--- src/rtl/temp_input.sv ---
// Digit-serial BCD set-point entry: ones, tens, hundreds, then enter to commit.
// The enter pushbutton is synchronized and edge-detected; digits come from a registered copy of value.
module temp_input #(
  parameter int unsigned SYNC_STAGES = 2
) (
  input  logic       clk,
  input  logic       rst,
  input  logic       enter,
  input  logic [3:0] value,
  output logic [1:0] input_state,
  output logic [3:0] current_value,
  output logic [3:0] temp_value_ones,
  output logic [3:0] temp_value_tens,
  output logic [3:0] temp_value_huns,
  output logic [3:0] temp_value_ones_old,
  output logic [3:0] temp_value_tens_old,
  output logic [3:0] temp_value_huns_old
);

  localparam int unsigned DIGIT_W   = 4;
  localparam int unsigned SYNC_W    = (SYNC_STAGES < 2) ? 2 : SYNC_STAGES;
  localparam logic [DIGIT_W-1:0] MAX_DIGIT = DIGIT_W'(9);

  typedef enum logic [1:0] {
    ONES = 2'd0,
    TENS = 2'd1,
    HUNS = 2'd2,
    DONE = 2'd3
  } state_t;

  state_t               r_state;
  state_t               w_state_nxt;
  logic [SYNC_W-1:0]    r_sync;
  logic                 r_hist;
  logic [DIGIT_W-1:0]   r_cur;
  logic [DIGIT_W-1:0]   r_ones;
  logic [DIGIT_W-1:0]   r_tens;
  logic [DIGIT_W-1:0]   r_huns;
  logic [DIGIT_W-1:0]   r_ones_old;
  logic [DIGIT_W-1:0]   r_tens_old;
  logic [DIGIT_W-1:0]   r_huns_old;
  logic [DIGIT_W-1:0]   w_ones_nxt;
  logic [DIGIT_W-1:0]   w_tens_nxt;
  logic [DIGIT_W-1:0]   w_huns_nxt;
  logic [DIGIT_W-1:0]   w_ones_old_nxt;
  logic [DIGIT_W-1:0]   w_tens_old_nxt;
  logic [DIGIT_W-1:0]   w_huns_old_nxt;
  logic                 w_evt;
  logic                 w_valid;

  // Enter synchronizer, history flop and registered digit sample
  always_ff @(posedge clk or negedge rst) begin
    if (!rst) begin
      r_sync <= '0;
      r_hist <= 1'b0;
      r_cur  <= '0;
    end else begin
      r_sync <= {r_sync[SYNC_W-2:0], enter};
      r_hist <= r_sync[SYNC_W-1];
      r_cur  <= value;
    end
  end

  // One event per press: synchronized level high while history still low
  assign w_evt   = r_sync[SYNC_W-1] & ~r_hist;
  assign w_valid = (r_cur <= MAX_DIGIT);

  // State and digit registers
  always_ff @(posedge clk or negedge rst) begin
    if (!rst) begin
      r_state    <= ONES;
      r_ones     <= '0;
      r_tens     <= '0;
      r_huns     <= '0;
      r_ones_old <= '0;
      r_tens_old <= '0;
      r_huns_old <= '0;
    end else begin
      r_state    <= w_state_nxt;
      r_ones     <= w_ones_nxt;
      r_tens     <= w_tens_nxt;
      r_huns     <= w_huns_nxt;
      r_ones_old <= w_ones_old_nxt;
      r_tens_old <= w_tens_old_nxt;
      r_huns_old <= w_huns_old_nxt;
    end
  end

  // Next-state and datapath update on each enter event
  always_comb begin
    w_state_nxt    = r_state;
    w_ones_nxt     = r_ones;
    w_tens_nxt     = r_tens;
    w_huns_nxt     = r_huns;
    w_ones_old_nxt = r_ones_old;
    w_tens_old_nxt = r_tens_old;
    w_huns_old_nxt = r_huns_old;
    case (r_state)
      ONES: begin
        if (w_evt && w_valid) begin
          w_ones_nxt  = r_cur;
          w_state_nxt = TENS;
        end
      end
      TENS: begin
        if (w_evt && w_valid) begin
          w_tens_nxt  = r_cur;
          w_state_nxt = HUNS;
        end
      end
      HUNS: begin
        if (w_evt && w_valid) begin
          w_huns_nxt  = r_cur;
          w_state_nxt = DONE;
        end
      end
      DONE: begin
        // Commit ignores the digit on the switches
        if (w_evt) begin
          w_ones_old_nxt = r_ones;
          w_tens_old_nxt = r_tens;
          w_huns_old_nxt = r_huns;
          w_ones_nxt     = '0;
          w_tens_nxt     = '0;
          w_huns_nxt     = '0;
          w_state_nxt    = ONES;
        end
      end
      default: w_state_nxt = ONES;
    endcase
  end

  assign input_state         = r_state;
  assign current_value       = r_cur;
  assign temp_value_ones     = r_ones;
  assign temp_value_tens     = r_tens;
  assign temp_value_huns     = r_huns;
  assign temp_value_ones_old = r_ones_old;
  assign temp_value_tens_old = r_tens_old;
  assign temp_value_huns_old = r_huns_old;

endmodule

--- config.mk ---
export PLATFORM = asap7
export DESIGN_NAME = temp_input
export DESIGN_NICKNAME = d
export VERILOG_FILES = /design/src/rtl/temp_input.sv
export SDC_FILE = /design/constraint.sdc
export NUM_CORES = 1
export LEC_CHECK = 0
export BUFFER_PORTS_ARGS = -buffer_cell BUFx2_ASAP7_75t_R
export CORE_MARGIN = 1
export CORE_UTILIZATION = 54
export CORNER = BC
export CTS_BUF_LIST = BUFx16f_ASAP7_75t_R
export DETAILED_ROUTE_END_ITERATION = 7
export PLACE_DENSITY = 0.86
export SYNTH_ARGS = -nofsm -noshare
export SYNTH_HDL_FRONTEND = slang
export SYNTH_SLANG_ARGS = --single-unit
--- constraint.sdc ---
# times in ps, capacitances in fF
create_clock -name clk -period 200 [get_ports clk]
set_input_delay 30 -clock clk [delete_from_list [all_inputs] [get_ports clk]]
set_output_delay 30 -clock clk [all_outputs]
set_load 2 [all_outputs]
--- asap7_excerpts/config.mk ---
# Some lines of asap7/config.mk
# The design's config.mk overrides what is set with ?=.
export DONT_USE_CELLS          = *x1p*_ASAP7* *xp*_ASAP7*
export DONT_USE_CELLS          += SDF* ICG*
export MIN_ROUTING_LAYER       ?= M2
export MIN_CLK_ROUTING_LAYER   ?= M4
export MAX_ROUTING_LAYER       ?= M7
--- asap7_excerpts/tech.lef ---
# Some lines of asap7/lef/asap7_tech_1x_201209.lef
LAYER M2
  TYPE ROUTING ;
  DIRECTION HORIZONTAL ;
  WIDTH 0.018 ;
  PITCH 0.045 0.036 ;
END M2
LAYER M3
  TYPE ROUTING ;
  DIRECTION VERTICAL ;
  PITCH 0.036 ;
  WIDTH 0.018 ;
END M3
LAYER M4
  TYPE ROUTING ;
  DIRECTION HORIZONTAL ;
  PITCH 0.048 ;
  WIDTH 0.024 ;
END M4
LAYER M5
  TYPE ROUTING ;
  DIRECTION VERTICAL ;
  PITCH 0.048 ;
  WIDTH 0.024 ;
END M5
LAYER M6
  TYPE ROUTING ;
  DIRECTION HORIZONTAL ;
  PITCH 0.064 ;
  WIDTH 0.032 ;
END M6
LAYER M7
  TYPE ROUTING ;
  DIRECTION VERTICAL ;
  PITCH 0.064 ;
  WIDTH 0.032 ;
  TYPE ROUTING ;
  DIRECTION VERTICAL ;
END M7
# Some lines of asap7/lef/asap7sc7p5t_28_R_1x_220121a.lef
SITE asap7sc7p5t
  CLASS CORE ;
  SIZE 0.054 BY 0.270 ;
END asap7sc7p5t
--- asap7_excerpts/setRC.tcl ---
# Some lines of asap7/setRC.tcl
# kohm/um and fF/um, for estimates until the routed wires are extracted.
set_layer_rc -layer M2 -resistance 4.62311E-02 -capacitance 1.84542E-01
set_layer_rc -layer M3 -resistance 3.63251E-02 -capacitance 1.53955E-01
set_layer_rc -layer M4 -resistance 2.03083E-02 -capacitance 1.89434E-01
set_layer_rc -layer M5 -resistance 1.93005E-02 -capacitance 1.71593E-01
set_layer_rc -layer M6 -resistance 1.18619E-02 -capacitance 1.76146E-01
set_layer_rc -layer M7 -resistance 1.25311E-02 -capacitance 1.47030E-01
set_wire_rc -signal -resistance 3.23151E-02 -capacitance 1.73323E-01
set_wire_rc -clock -resistance 5.13971E-02 -capacitance 1.44549E-01
--- asap7_excerpts/cells.lib ---
/* An excerpt, not the whole library; the values are those that the flow read. Cells: for some kinds
   of gate, the type with the most total area after synthesis (run 1). Some cells of the worst setup
   path after layout (run 1) are included. Delay tables are given for some arcs of that path. All
   files have the units and conditions of the first. Other cells, attributes and tables are omitted.
   */
/* asap7/lib/NLDM/asap7sc7p5t_INVBUF_RVT_FF_nldm_220122.lib.gz */
library (asap7sc7p5t_INVBUF_RVT_FF_nldm_211120) {
  delay_model : table_lookup;
  capacitive_load_unit (1,ff);
  leakage_power_unit : "1pW";
  time_unit : "1ps";
  voltage_unit : "1V";
  input_threshold_pct_fall : 50;
  input_threshold_pct_rise : 50;
  nom_temperature : 0;
  nom_voltage : 0.77;
  output_threshold_pct_fall : 50;
  output_threshold_pct_rise : 50;
  slew_lower_threshold_pct_fall : 10;
  slew_lower_threshold_pct_rise : 10;
  slew_upper_threshold_pct_fall : 90;
  slew_upper_threshold_pct_rise : 90;
  operating_conditions (PVT_0P77V_0C) {
    process : 1;
    temperature : 0;
    voltage : 0.77;
  }
  lu_table_template (delay_template_7x7_x1) {
    variable_1 : input_net_transition;
    variable_2 : total_output_net_capacitance;
  }
  cell (INVx1_ASAP7_75t_R) {
    area : 0.04374;
    leakage_power () {
      value : 32.6162;
    }
    pin (Y) {
      direction : output;
      function : "!A";
    }
    pin (A) {
      direction : input;
      capacitance : 0.683716;
    }
  }
  cell (INVx8_ASAP7_75t_R) {
    area : 0.1458;
    pin (Y) {
      direction : output;
      function : "!A";
      timing () {
        related_pin : "A";
        timing_sense : negative_unate;
        timing_type : combinational;
        cell_rise (delay_template_7x7_x1) {
          index_1 ("5, 10, 20, 40, 80, 160, 320");
          index_2 ("5.76, 11.52, 23.04, 46.08, 92.16, 184.32, 368.64");
          values ( \
            "5.28048, 7.30787, 11.3043, 19.2407, 35.0625, 66.6967, 129.996", \
            "6.68606, 8.97572, 12.9183, 20.9408, 36.749, 68.373, 131.627", \
            "8.6711, 11.6708, 16.4188, 24.4003, 40.1267, 71.7103, 134.922", \
            "11.428, 15.3896, 21.6578, 31.1134, 47.2568, 78.7504, 142.284", \
            "15.2648, 20.6938, 28.9572, 41.5859, 60.7764, 92.5831, 155.666", \
            "20.8922, 27.9583, 39.0621, 55.9863, 81.3736, 119.553, 183.224", \
            "29.3425, 38.6881, 53.3725, 75.8073, 109.883, 160.739, 237.3" \
          );
        }
      }
    }
    pin (A) {
      direction : input;
      capacitance : 5.12139;
    }
  }
}
/* asap7/lib/NLDM/asap7sc7p5t_OA_RVT_FF_nldm_211120.lib.gz */
library (asap7sc7p5t_OA_RVT_FF_nldm_211120) {
  cell (OA21x2_ASAP7_75t_R) {
    area : 0.10206;
    leakage_power () {
      value : 118.393;
    }
    pin (Y) {
      direction : output;
      function : "(A1 * B) + (A2 * B)";
    }
    pin (A1) {
      direction : input;
      capacitance : 0.618357;
    }
    pin (A2) {
      direction : input;
      capacitance : 0.64849;
    }
    pin (B) {
      direction : input;
      capacitance : 0.636321;
    }
  }
}
/* asap7/lib/NLDM/asap7sc7p5t_SIMPLE_RVT_FF_nldm_211120.lib.gz */
library (asap7sc7p5t_SIMPLE_RVT_FF_nldm_250407) {
  lu_table_template (delay_template_7x7) {
    variable_1 : input_net_transition;
    variable_2 : total_output_net_capacitance;
  }
  cell (AND4x1_ASAP7_75t_R) {
    area : 0.10206;
    pin (Y) {
      direction : output;
      function : "(A * B * C * D)";
      timing () {
        related_pin : "A";
        timing_sense : positive_unate;
        timing_type : combinational;
        cell_rise (delay_template_7x7) {
          index_1 ("5, 10, 20, 40, 80, 160, 320");
          index_2 ("0.72, 1.44, 2.88, 5.76, 11.52, 23.04, 46.08");
          values ( \
            "19.0343, 21.9196, 26.763, 35.1599, 50.6907, 81.0058, 141.408", \
            "20.1919, 23.0759, 27.9072, 36.3079, 51.8426, 82.1656, 142.56", \
            "22.7831, 25.654, 30.4707, 38.8797, 54.4157, 84.7502, 145.151", \
            "26.5672, 29.4923, 34.4487, 42.9974, 58.6001, 88.9564, 149.341", \
            "32.1184, 34.9977, 39.8546, 48.3928, 64.3509, 94.8272, 155.25", \
            "40.0788, 43.1041, 48.04, 56.4887, 72.2056, 102.867, 163.706", \
            "51.695, 55.0358, 60.1976, 68.893, 84.6204, 115.229, 175.99" \
          );
        }
      }
    }
    pin (A) {
      direction : input;
      capacitance : 0.65759;
    }
    pin (B) {
      direction : input;
      capacitance : 0.613859;
    }
    pin (C) {
      direction : input;
      capacitance : 0.612111;
    }
    pin (D) {
      direction : input;
      capacitance : 0.630056;
    }
  }
}
/* asap7/lib/NLDM/asap7sc7p5t_SEQ_RVT_FF_nldm_220123.lib */
library (asap7sc7p5t_SEQ_RVT_FF_nldm_220123) {
  lu_table_template (delay_template_7x7) {
    variable_1 : input_net_transition;
    variable_2 : total_output_net_capacitance;
  }
  cell (DFFASRHQNx1_ASAP7_75t_R) {
    area : 0.37908;
    leakage_power () {
      value : 190.671;
    }
    pin (QN) {
      direction : output;
      function : "IQN";
      timing () {
        related_pin : "CLK";
        timing_sense : non_unate;
        timing_type : rising_edge;
        cell_fall (delay_template_7x7) {
          index_1 ("5, 10, 20, 40, 80, 160, 320");
          index_2 ("0.72, 1.44, 2.88, 5.76, 11.52, 23.04, 46.08");
          values ( \
            "36.5224, 40.4407, 46.7566, 56.3899, 71.9257, 99.6584, 153.253", \
            "38.0546, 41.9779, 48.2945, 57.9249, 73.4601, 101.169, 154.744", \
            "40.8568, 44.7739, 51.0991, 60.73, 76.2625, 103.966, 157.508", \
            "45.0069, 48.9207, 55.2367, 64.8754, 80.4174, 108.155, 161.747", \
            "50.5199, 54.4289, 60.7485, 70.3828, 85.9414, 113.695, 167.257", \
            "57.7569, 61.6462, 67.9493, 77.5765, 93.1119, 120.851, 174.49", \
            "66.8251, 70.6945, 76.9778, 86.5942, 102.135, 129.85, 183.41" \
          );
        }
      }
    }
    pin (CLK) {
      direction : input;
      capacitance : 0.503152;
    }
    pin (D) {
      direction : input;
      capacitance : 0.623429;
    }
    pin (RESETN) {
      direction : input;
      capacitance : 0.802909;
    }
    pin (SETN) {
      direction : input;
      capacitance : 1.16446;
    }
    ff (IQN,IQNN) {
      clear : "!SETN";
      clocked_on : "CLK";
      next_state : "!D";
      preset : "!RESETN";
    }
  }
}
* Word-level counts from Yosys, hierarchy flattened *
Index checks and enable logic that the tools add are counted.

storage, ports and cells
  flip-flop bits (word level) = 33
  bits of input ports = 7

operators by class
  bitwise gates (word level) = 2
  eq/ne operators = 7
  reduce and logical (&&, ||, !) cells = 10
  mux-type cells = 10
  $lt $le $gt $ge = 1

operators with widths
  kind                  count
  $pmux W4 S2           3
  $reduce_and A3 Y1     3
  $mux W2               4
  $mux W4               2
  $ne A2 B2 Y1 const B  4
  $pmux W2 S4           1
  $reduce_bool A2 Y1    3
  $eq A2 B2 Y1 const B  2
  $le A4 B4 Y1 const B  1
  $reduce_and A4 Y1     1
  $eq A2 B1 Y1 const B  1
  $logic_not A2 Y1      1
  $reduce_and A2 Y1     1
  $and A1 B1 Y1         1
  $logic_and A1 B1 Y1   1
  $not A1 Y1            1

* Longest topological paths before layout *
Gate-level depths: netlist (run 1).

  word-level depth = 5
  gate-level depth with buffers = 7
  depth with buffers taken out = 4

* Worst setup path after synthesis (run 1) *
No wires, ideal clock.

  path type = register to register
  start = register r_state[1] (netlist: input_state[1])
  end = register r_huns_old[3] (netlist: temp_value_huns_old[3])
  required time = 185.3 ps
  cell stages (with the launch flop) = 7
  arrival time = 142.1 ps
  slack = 43.2 ps
  clock period less this slack = 156.8 ps
  cell sequence = DFFASRHQNx1 BUFx12f INVx8 AND4x1 BUFx6f BUFx6f OA21x2

between the ends
  word-level cells in the longest chain between the ends = 2

ends and longest elaborated chain
  item                                line  text
  from (decl)                         31    state_t r_state;
  from (signal assigned)              79    r_state <= w_state_nxt;
  $eq A2 B2 Y1                        98    case (r_state)
  $reduce_and A2 Y1 (no source line)  n/a
  to (signal assigned)                85    r_huns_old <= w_huns_old_nxt;
  to (decl)                           41    logic [DIGIT_W-1:0] r_huns_old;

No other way between the ends.
A chain may end at the register's enable or synchronous reset.

* Worst setup path after layout (run 1) *
Ends and elaborated chain as after synthesis.

* Cells and area after synthesis (run 1), for the excerpt's cell types *
instances and area
  library cell      count  total area (µm²)
  DFFASRHQNx1       33     12.510
  OA21x2            15     1.531
  INVx1             30     1.312
  AND4x1            5      0.510
  INVx8             1      0.146
  other types (19)  55     5.949
  total             139    21.957

* Worst setup path after layout (run 1), arc by arc *
Loads are pin plus wire capacitance. Wire resistance can move a delay away from a plain table lookup.

start of the path
  path type = register to register
  launch clock arrival = 31.4 ps

arcs
  library cell  arc        edges         wire delay to the input (ps)  slew at the input (ps)  output load (fF)  cell delay (ps)
  DFFASRHQNx1   CLK to QN  rise to fall  0.0                           7.9                     6.10              57.9
  INVx8         A to Y     fall to rise  0.7                           43.5                    6.30              12.0
  AND4x1        A to Y     rise to rise  0.3                           14.7                    6.67              39.7
  BUFx6f        A to Y     rise to rise  0.5                           46.3                    18.89             26.8
  OA21x2        A2 to Y    rise to rise  2.8                           25.9                    0.80              19.3

at the end point
  arrival time = 191.4 ps
  required time = 216.2 ps
  slack = 24.8 ps

==> results.py, run 1 <==
metrics = {
    "floorplan": {
        "row_count": 23,
        "die_x_um": 8.38,
        "dieArea_um2": 70.2,
        "start_util_pct": 56.0,
        "core_area_um2": 39.2,
        "die_h_um": 8.38,
        "ios": 37,
    },
    "timing": {
        "slew_headroom_pct": 67.2,
        "report.final.slew_viol_count": 0,
        "period_share_pct": 87.6,
        "fmax_ghz": 5.71,
        "setup_tns_ps": 0,
        "min_period_ps": 175,
        "setup_viol": 0,
        "rsz0062_at_grt": "no",
        "clock_skew_ps": 2.51,
        "tightestPinTransition_ps": 105,
        "fin_ws_ps": 24.8,
        "hold_violations": 0,
    },
    "finish": {
        "fin_nets": 224,
        "fin_area_um2": 28.8,
        "fillers": 193,
        "area_growth_pct": 31.1,
        "antenna_cells": 0,
        "drive_gt1_share_pct": 34.4,
    },
    "critical_path": {
        "cp_data_required_time_ps": 216,
        "r2r-start": "input_state[1]$_DFFE_PN0P_",
        "cp-start-kind": "flop",
        "crit_start": "input_state[1]$_DFFE_PN0P_",
        "crit_type": "flop to flop",
        "worst-path-max-fanout": 20,
        "arrival_ps": 191,
        "end_kind": "flop",
    },
    "routing": {
        "wl_m3_um": 235,
        "drtIter0Drc": 22,
        "vias": 1527,
        "wl_per_cell_um": 1.59,
        "drt_wl_total_um": 419,
        "m2_length_um": 116,
        "viasPerCell": 5.78,
        "dr.pass1.iters": 2,
        "m4_length_um": 37,
        "ant_nets": 0,
        "drc": 0,
    },
    "synth": {
        "yosys_register_bits": 33,
        "synthesis.area_um2": 22.0,
        "synth.distinct_cells": 24,
        "synthCells": 139,
        "syn_area_per_cell_um2": 0.158,
        "seq_area_frac_synth_pct": 57.0,
        "synth_warnings": 1,
    },
    "grt": {
        "track_usage_pct": 7.98,
        "grt_pass1_wl_um": 670,
        "gr-total-overflow": 0,
        "grt_pass1_vias": 1504,
        "grt_start_max_net_pins": 34,
    },
    "outcome": {
        "outcome": "completed",
    },
    "cts": {
        "cts_resized": 0,
        "clock_path_buffers": 2,
        "insertion_delay_ps": 32,
        "h-tree-depth": 2,
        "clockRootBuffer": "BUFx16f",
        "cts_tree": "built",
        "ctsHoldBuffers": 5,
        "cts.sinks": 33,
        "cts_buffers": 5,
        "postCtsSetupBuffers": 0,
        "clkTransAtPathRegs_ps": 8,
    },
    "place": {
        "dp.final_hpwl_um": 313,
        "port_buffers": 36,
        "gp_congestion": 0.504,
        "postPlaceCellArea_um2": 26.7,
        "dp_slack_ps": 28.6,
    },
    "hold_path": {
        "hold_class": "primary input to flop",
        "worstHoldStart": "value[0]",
    },
    "pwr": {
        "leakagePower_uw": 0.0131,
        "peakVddDrop_mv": 14.4,
        "power_per_cell_area_nw_per_um2": 44300,
        "total_power_uw": 1280,
    },
    "run": {
        "max-cap-violations": 0,
    },
}
-- layout make-up --
type	instances	area [um2]	share of cell area [%]
Sequential cell	33	12.5	43.4
Multi-Input combinational cell	66	6.79	23.6
Timing Repair Buffer	45	3.40	11.8
Clock buffer	5	1.60	5.57
Inverter	33	1.57	5.47
Tie cell	33	1.44	5.01
Tap cell	46	1.34	4.66
Clock inverter	3	0.131	0.456
-- sequential cells by signal, indices dropped and copies added (netlist names) --
register and count:
current_value 4, temp_value_huns 4, temp_value_huns_old 4, temp_value_ones 4
temp_value_ones_old 4, temp_value_tens 4, temp_value_tens_old 4, input_state 2
r_sync 2, r_hist 1
-- worst paths after layout --
check	depth (start not counted)	end	slack, ps
max	4	temp_value_huns_old[3]$_DFFE_PN0P_	25
min	2	current_value[0]$_DFF_PN0_	10
max reg2reg	4	temp_value_huns_old[3]$_DFFE_PN0P_	25
min reg2reg	1	r_sync[1]$_DFF_PN0_	32
max in group asynchronous	1	temp_value_ones_old[2]$_DFFE_PN0P_	161
min in group asynchronous	1	temp_value_tens[0]$_DFFE_PN0P_	14
-- report_power, final --
| part | total, uW | switching [uW] | internal (uW) |
|---|---|---|---|
| Sequential | 457 | 76.8 | 380 |
| Combinational | 486 | 254 | 232 |
| Clock | 333 | 103 | 230 |
| Total | 1280 | 434 | 842 |
-- cell usage in the layout (no fill, tap or decap), drive strengths merged --
master,synthesis,final
AND3,1,1
NAND2,15,15
AND2,1,1
OAI22,4,4
OAI21,4,4
AOI21,3,3
AO22,3,3
BUF,6,50
AO21,5,5
AND4,5,5
INV,33,36
OA21,15,15
OR3,6,6
OR4,3,3
TIEHI,1,33
OR2,1,1
DFFASRHQN,33,33
-- kinds of logic after synthesis --
| group | count (synthesis) | share of synthesized area (%) |
|---|---|---|
| AOI/OAI and AO/OA | 34 | 17.3 |
| buffers and inverters | 39 | 11.9 |
| DFF | 33 | 57.0 |
| other | 1 | 0.199 |
| and+or+nand+nor | 32 | 13.7 |
-- per-layer routing --
layer | up-vias | track usage, % | part of all wire [%]
M7 | - | 0 | 0
M6 | 0 | 0 | 0
M5 | 0 | 4.10 | 7.2
M4 | 38 | 3.48 | 8.8
M3 | 105 | 18.4 | 56
M2 | 821 | 13.0 | 28
M1 | 563 | - | -
-- cell usage after synthesis --
cell	number	share of area [%]
AND2x2	1	0.40
AND3x1	1	0.40
AND4x1	5	2.3
AO21x1	5	2.0
AO22x1	1	0.60
AO22x2	2	1.3
AOI21x1	3	1.6
BUFx12f	2	2.4
BUFx2	1	0.33
BUFx6f	3	2.0
DFFASRHQNx1	33	57
INVx1	30	6.0
INVx2	2	0.53
INVx8	1	0.66
NAND2x1	14	5.6
NAND2x2	1	0.66
OA21x2	15	7.0
OAI21x1	4	2.1
OAI22x1	4	2.7
OR2x2	1	0.40
OR3x1	6	2.4
OR4x1	1	0.46
OR4x2	2	1.1
TIEHIx1	1	0.20
-- through the flow --
stage	hold WS, ps	utilization, %	cells
after CTS	9.91	73.4	264
after global placement	31.1	68.0	251
after global routing	9.34	73.4	264
after detailed placement	31.1	68.0	251
final	9.73	73.4	264
after floorplan	13.1	-	171
-- worst max-delay path: stages (launching register included) --
cell	delay [ps]
DFFASRHQNx1	58
INVx8	12
AND4x1	40
BUFx6f	27
OA21x2	19
Power figures use the tool's default switching activity.
==> inputs of run 2 (changes only) <==
ABC_AREA = 1   (was default)
CORE_UTILIZATION = 55   (was 54)
==> results.py, run 2 <==
metrics = {
    "critical_path": {
        "cp_data_required_time_ps": 216,
        "worst-path-max-fanout": 9,
        "arrival_ps": 197,
        "cp-start-kind": "flop",
        "slowest_delay_ps": 41,
        "slowest_stage": "DFFASRHQNx1",
        "crit_type": "flop to flop",
        "end_kind": "flop",
        "path_buf_inv": 4,
        "crit_chain": "BUFx6f, CKINVDCx16, NAND2x2, AOI21x1, BUFx6f, AOI21x1, INVx1, NAND2x1",
        "critPathTopFamily": "buffers and inverters",
    },
    "run": {
        "max-cap-violations": 0,
    },
    "pwr": {
        "leakagePower_uw": 0.0135,
        "peakVddDrop_mv": 9.77,
        "power_per_cell_area_nw_per_um2": 43000,
    },
    "floorplan": {
        "start_util_pct": 56.7,
        "dieArea_um2": 74.5,
        "die_h_um": 8.63,
        "ios": 37,
        "die_x_um": 8.63,
        "core_area_um2": 42.7,
        "row_count": 24,
    },
    "hold_path": {
        "hold_class": "primary input to flop",
    },
    "synth": {
        "ys_async_sr_fraction_pct": 100,
        "synthesis.area_um2": 24.2,
        "synthCells": 156,
        "yosys_register_bits": 33,
        "synth.distinct_cells": 19,
        "seq_area_frac_synth_pct": 51.7,
        "syn_area_per_cell_um2": 0.155,
        "yosysMostFrequentCell": "INVx1",
        "synth.area.top_cells": "DFFASRHQNx1 (52%), AOI21x1 (7.7%), NOR2x1 (7.6%)",
        "synth_ff_type": "DFFASRHQNx1",
        "synth_top_area_share_pct": 51.7,
        "ys_top_cells_by_count": "INVx1 (35), DFFASRHQNx1 (33), NOR2x1 (21)",
        "synth_top_area_cell": "DFFASRHQNx1",
        "synth_warnings": 1,
    },
    "finish": {
        "fillers": 210,
        "mostFrequentLayoutCells": "BUFx2 (41), INVx1 (35), DFFASRHQNx1 (33), TIEHIx1 (33), NOR2x1 (21)",
        "fin_util_pct": 73.4,
        "drive_gt1_share_pct": 25.2,
        "area_growth_pct": 29.5,
        "fin_nets": 242,
        "final_common_cell": "BUFx2",
        "antenna_cells": 0,
    },
    "cts": {
        "cts_buffers": 5,
        "h-tree-depth": 2,
        "insertion_delay_ps": 31,
        "clkTransAtPathRegs_ps": 7,
        "clockRootBuffer": "BUFx16f",
        "clock_path_buffers": 2,
        "cts.sinks": 33,
        "cts_tree": "built",
    },
    "timing": {
        "rsz0062_at_grt": "no",
        "tightestPinTransition_ps": 107,
        "clock_skew_ps": 2.24,
        "fin_ws_ps": 18.6,
        "period_share_pct": 90.7,
        "fmax_ghz": 5.51,
        "min_period_ps": 181,
        "report.final.slew_viol_count": 0,
        "slew_headroom_pct": 66.5,
        "setup_viol": 0,
        "setup_tns_ps": 0,
        "hold_violations": 0,
    },
    "place": {
        "dp.final_hpwl_um": 278,
        "gp_congestion": 0.501,
        "port_buffers": 36,
        "dp_slack_ps": 23.0,
    },
    "routing": {
        "drtIter0Drc": 65,
        "ant_nets": 0,
        "drt_wl_total_um": 376,
        "viasPerCell": 5.02,
        "vias": 1415,
        "dr.pass1.iters": 3,
        "wl_per_cell_um": 1.33,
        "drc": 0,
    },
    "grt": {
        "track_usage_pct": 6.85,
        "grt_pass1_vias": 1374,
        "gr-total-overflow": 0,
        "grt_pass1_wl_um": 631,
        "grt_start_max_net_pins": 34,
    },
    "outcome": {
        "outcome": "completed",
    },
}
## run 2: final cells by class
type,count,area [um2],area share [%]
flip-flops and latches,33,12.5,39.9
multi-input cells,78,8.66,27.6
repair buffers,45,3.46,11.0
inverters,39,2.20,7.03
clock buffers,5,1.60,5.12
tie cells,33,1.44,4.61
well taps,48,1.40,4.47
clock inverters,1,0.0583,0.186
## run 2: stage by stage
step,hold slack [ps],std cells,power [uW],area (um2)
floorplan,13.1,188,888,25.6
global placement,31.0,271,1020,29.3
detailed placement,31.2,271,1020,29.3
CTS,9.64,282,1360,31.3
global route,8.95,282,1390,31.3
finish,10.3,282,1350,31.3
## run 2: kinds of logic (layout without fill, tap and decap cells)
group	Yosys count	after routing	share of synthesized area [%]
and+or+nand+nor	43	43	18.9
AOI/OAI and AO/OA	34	34	16.1
DFF	33	33	51.7
other	1	33	0.181
xor gates and xnor gates	1	1	0.723
buffers and inverters	44	90	12.3
## run 2: final timing paths
check	startpoint	endpoint	slack [ps]	cells past startpoint
setup / recovery	input_state[1]$_DFFE_PN0P_	temp_value_ones[0]$_DFFE_PN0P_	19	8
hold / removal	enter	r_sync[0]$_DFF_PN0_	10	2
setup reg to reg	input_state[1]$_DFFE_PN0P_	temp_value_ones[0]$_DFFE_PN0P_	19	8
hold reg to reg	r_sync[0]$_DFF_PN0_	r_sync[1]$_DFF_PN0_	33	1
max in group asynchronous	rst	temp_value_tens_old[1]$_DFFE_PN0P_	160	1
min in group asynchronous	rst	current_value[0]$_DFF_PN0_	15	1
## run 2: power by group
part / total [uW] / internal, uW / switching (uW) / leakage, uW
Clock: 329 / 228 / 100 / 0.00166
Combinational: 579 / 231 / 348 / 0.00806
Sequential: 439 / 369 / 70.3 / 0.00377
Total: 1350 / 828 / 519 / 0.0135
## run 2: repair_timing
action	CTS	global route
resized for setup	0	0
setup buffers	0	0
endpoints found under the hold margin	5	0
hold buffers	5	0
## run 2: metal layers
layer	up-vias	GRT usage, %	wire, um
M6	0	0	0
M7	-	0	0
M1	590	-	-
M3	70	12.9	188
M2	735	13.8	131
M4	20	3.76	39
M5	0	3.36	16
==> inputs of run 3 (changes only) <==
CORE_MARGIN = 0.75   (was 1)
CTS_BUF_LIST = default   (was BUFx16f_ASAP7_75t_R)
==> results.py, run 3 (synthesized netlist as in run 2, its figures left out) <==
metrics = {
    "outcome": {
        "outcome": "completed",
    },
    "finish": {
        "mostFrequentLayoutCells": "BUFx2 (51), INVx1 (35), DFFASRHQNx1 (33), TIEHIx1 (33), NOR2x1 (21)",
        "final_common_cell": "BUFx2",
        "drive_gt1_share_pct": 27.1,
        "fin_nets": 246,
        "area_growth_pct": 27.3,
        "antenna_cells": 0,
    },
    "critical_path": {
        "worst-path-max-fanout": 25,
        "crit_type": "flop to flop",
        "cp-start-kind": "flop",
        "arrival_ps": 204,
        "end_kind": "flop",
        "cp_data_required_time_ps": 223,
    },
    "run": {
        "max-cap-violations": 0,
    },
    "timing": {
        "setup_viol": 0,
        "setup_tns_ps": 0,
        "tightestPinTransition_ps": 109,
        "report.final.slew_viol_count": 0,
        "rsz0062_at_grt": "no",
        "min_period_ps": 181,
        "hold_violations": 0,
        "period_share_pct": 90.4,
        "slew_headroom_pct": 65.9,
        "fmax_ghz": 5.53,
        "clock_skew_ps": 3.92,
    },
    "routing": {
        "drc": 0,
        "drt_wl_total_um": 353,
        "drtIter0Drc": 35,
        "wl_per_cell_um": 1.23,
        "viasPerCell": 5.11,
        "dr.pass1.iters": 3,
        "vias": 1473,
        "ant_nets": 0,
    },
    "floorplan": {
        "core_area_um2": 42.7,
        "row_count": 24,
        "dieArea_um2": 66.1,
        "die_h_um": 8.13,
        "start_util_pct": 56.7,
        "die_x_um": 8.13,
        "ios": 37,
    },
    "cts": {
        "cts_resized": 0,
        "h-tree-depth": 2,
        "insertion_delay_ps": 37,
        "clkTransAtPathRegs_ps": 21,
        "cts_tree": "built",
        "cts_buffers": 5,
        "cts.sinks": 33,
        "clockRootBuffer": "BUFx2",
        "clock_path_buffers": 2,
    },
    "place": {
        "port_buffers": 36,
        "dp.final_hpwl_um": 266,
        "gp_congestion": 0.488,
    },
    "pwr": {
        "peakVddDrop_mv": 6.59,
        "total_power_uw": 1190,
        "power_per_cell_area_nw_per_um2": 38800,
        "leakagePower_uw": 0.0127,
    },
    "grt": {
        "gr-total-overflow": 0,
        "track_usage_pct": 7.08,
        "grt_pass1_vias": 1407,
        "grt_pass1_wl_um": 596,
        "grt_start_max_net_pins": 34,
    },
    "hold_path": {
        "hold_class": "primary input to flop",
    },
}
==> run 3: changes by cell type in the layout (fill, tap and decap cells not counted) <==
cell	delta
BUFx2	+10
BUFx16f	-5
BUFx12	+2
BUFx3	+1
INVx2	-1
BUFx6f	-1
==> run 3: stage by stage <==
step                hold WS (ps)  worst slack (ps)  util (%)  area, um2  instances
floorplan                   13.1              31.4         -       25.6        188
global placement            31.0              28.3      68.5       29.2        271
detailed placement          31.3              26.0      68.5       29.2        271
CTS                         1.12              21.7      71.7       30.6        285
global route              0.0903              14.1      72.2       30.8        288
finish                      2.93              19.2      72.2       30.8        288
==> run 3: repair_timing <==
item / 4_1_cts / 5_1_grt
setup buffers: 0 / 0
hold buffers: 6 / 3
endpoints found under the hold margin: 5 / 3
==> run 3: layout make-up <==
| cell class | count | area [um2] |
|---|---|---|
| Clock buffer | 8 | 0.904 |
| Multi-Input combinational cell | 78 | 8.66 |
| Tie cell | 33 | 1.44 |
| Inverter | 39 | 2.20 |
| Fill cell | 216 | 11.9 |
| Tap cell | 48 | 1.40 |
| Timing Repair Buffer | 49 | 3.69 |
| Sequential cell | 33 | 12.5 |
==> run 3: final timing paths <==
path                                            start                                 end  slack (ps)  depth (start not counted)
setup reg to reg           input_state[0]$_DFFE_PN0P_  temp_value_ones_old[0]$_DFFE_PN0P_          19                          5
setup / recovery           input_state[0]$_DFFE_PN0P_  temp_value_ones_old[0]$_DFFE_PN0P_          19                          5
min in group asynchronous                         rst      temp_value_ones[3]$_DFFE_PN0P_           5                          1
hold reg to reg                   r_sync[0]$_DFF_PN0_                 r_sync[1]$_DFF_PN0_          33                          1
max in group asynchronous                         rst          current_value[1]$_DFF_PN0_         167                          1
hold / removal                               value[1]          current_value[1]$_DFF_PN0_           3                          2
==> run 3: critical path, stage by stage, from the launching register on <==
cell and delay, ps:
DFFASRHQNx1 63, INVx6 16, NAND2x2 16, NOR2x2 35
NOR2x1 16, AO21x1 14
==> run 3: report_power, final <==
group          internal (uW)  leakage, uW  total (uW)  switching [uW]
sequential               365      0.00377         439            74.3
combinational            227      0.00816         568             341
clock                    107     0.000718         188            80.5
==> run 3: routing by layer <==
layer | wire, um | vias up | global-route usage, %
M1 | - | 601 | -
M7 | 0 | - | 0
M3 | 169 | 58 | 13.0
M6 | 0 | 0 | 0
M4 | 29 | 18 | 4.06
M5 | 10 | 0 | 2.50
M2 | 143 | 796 | 15.4
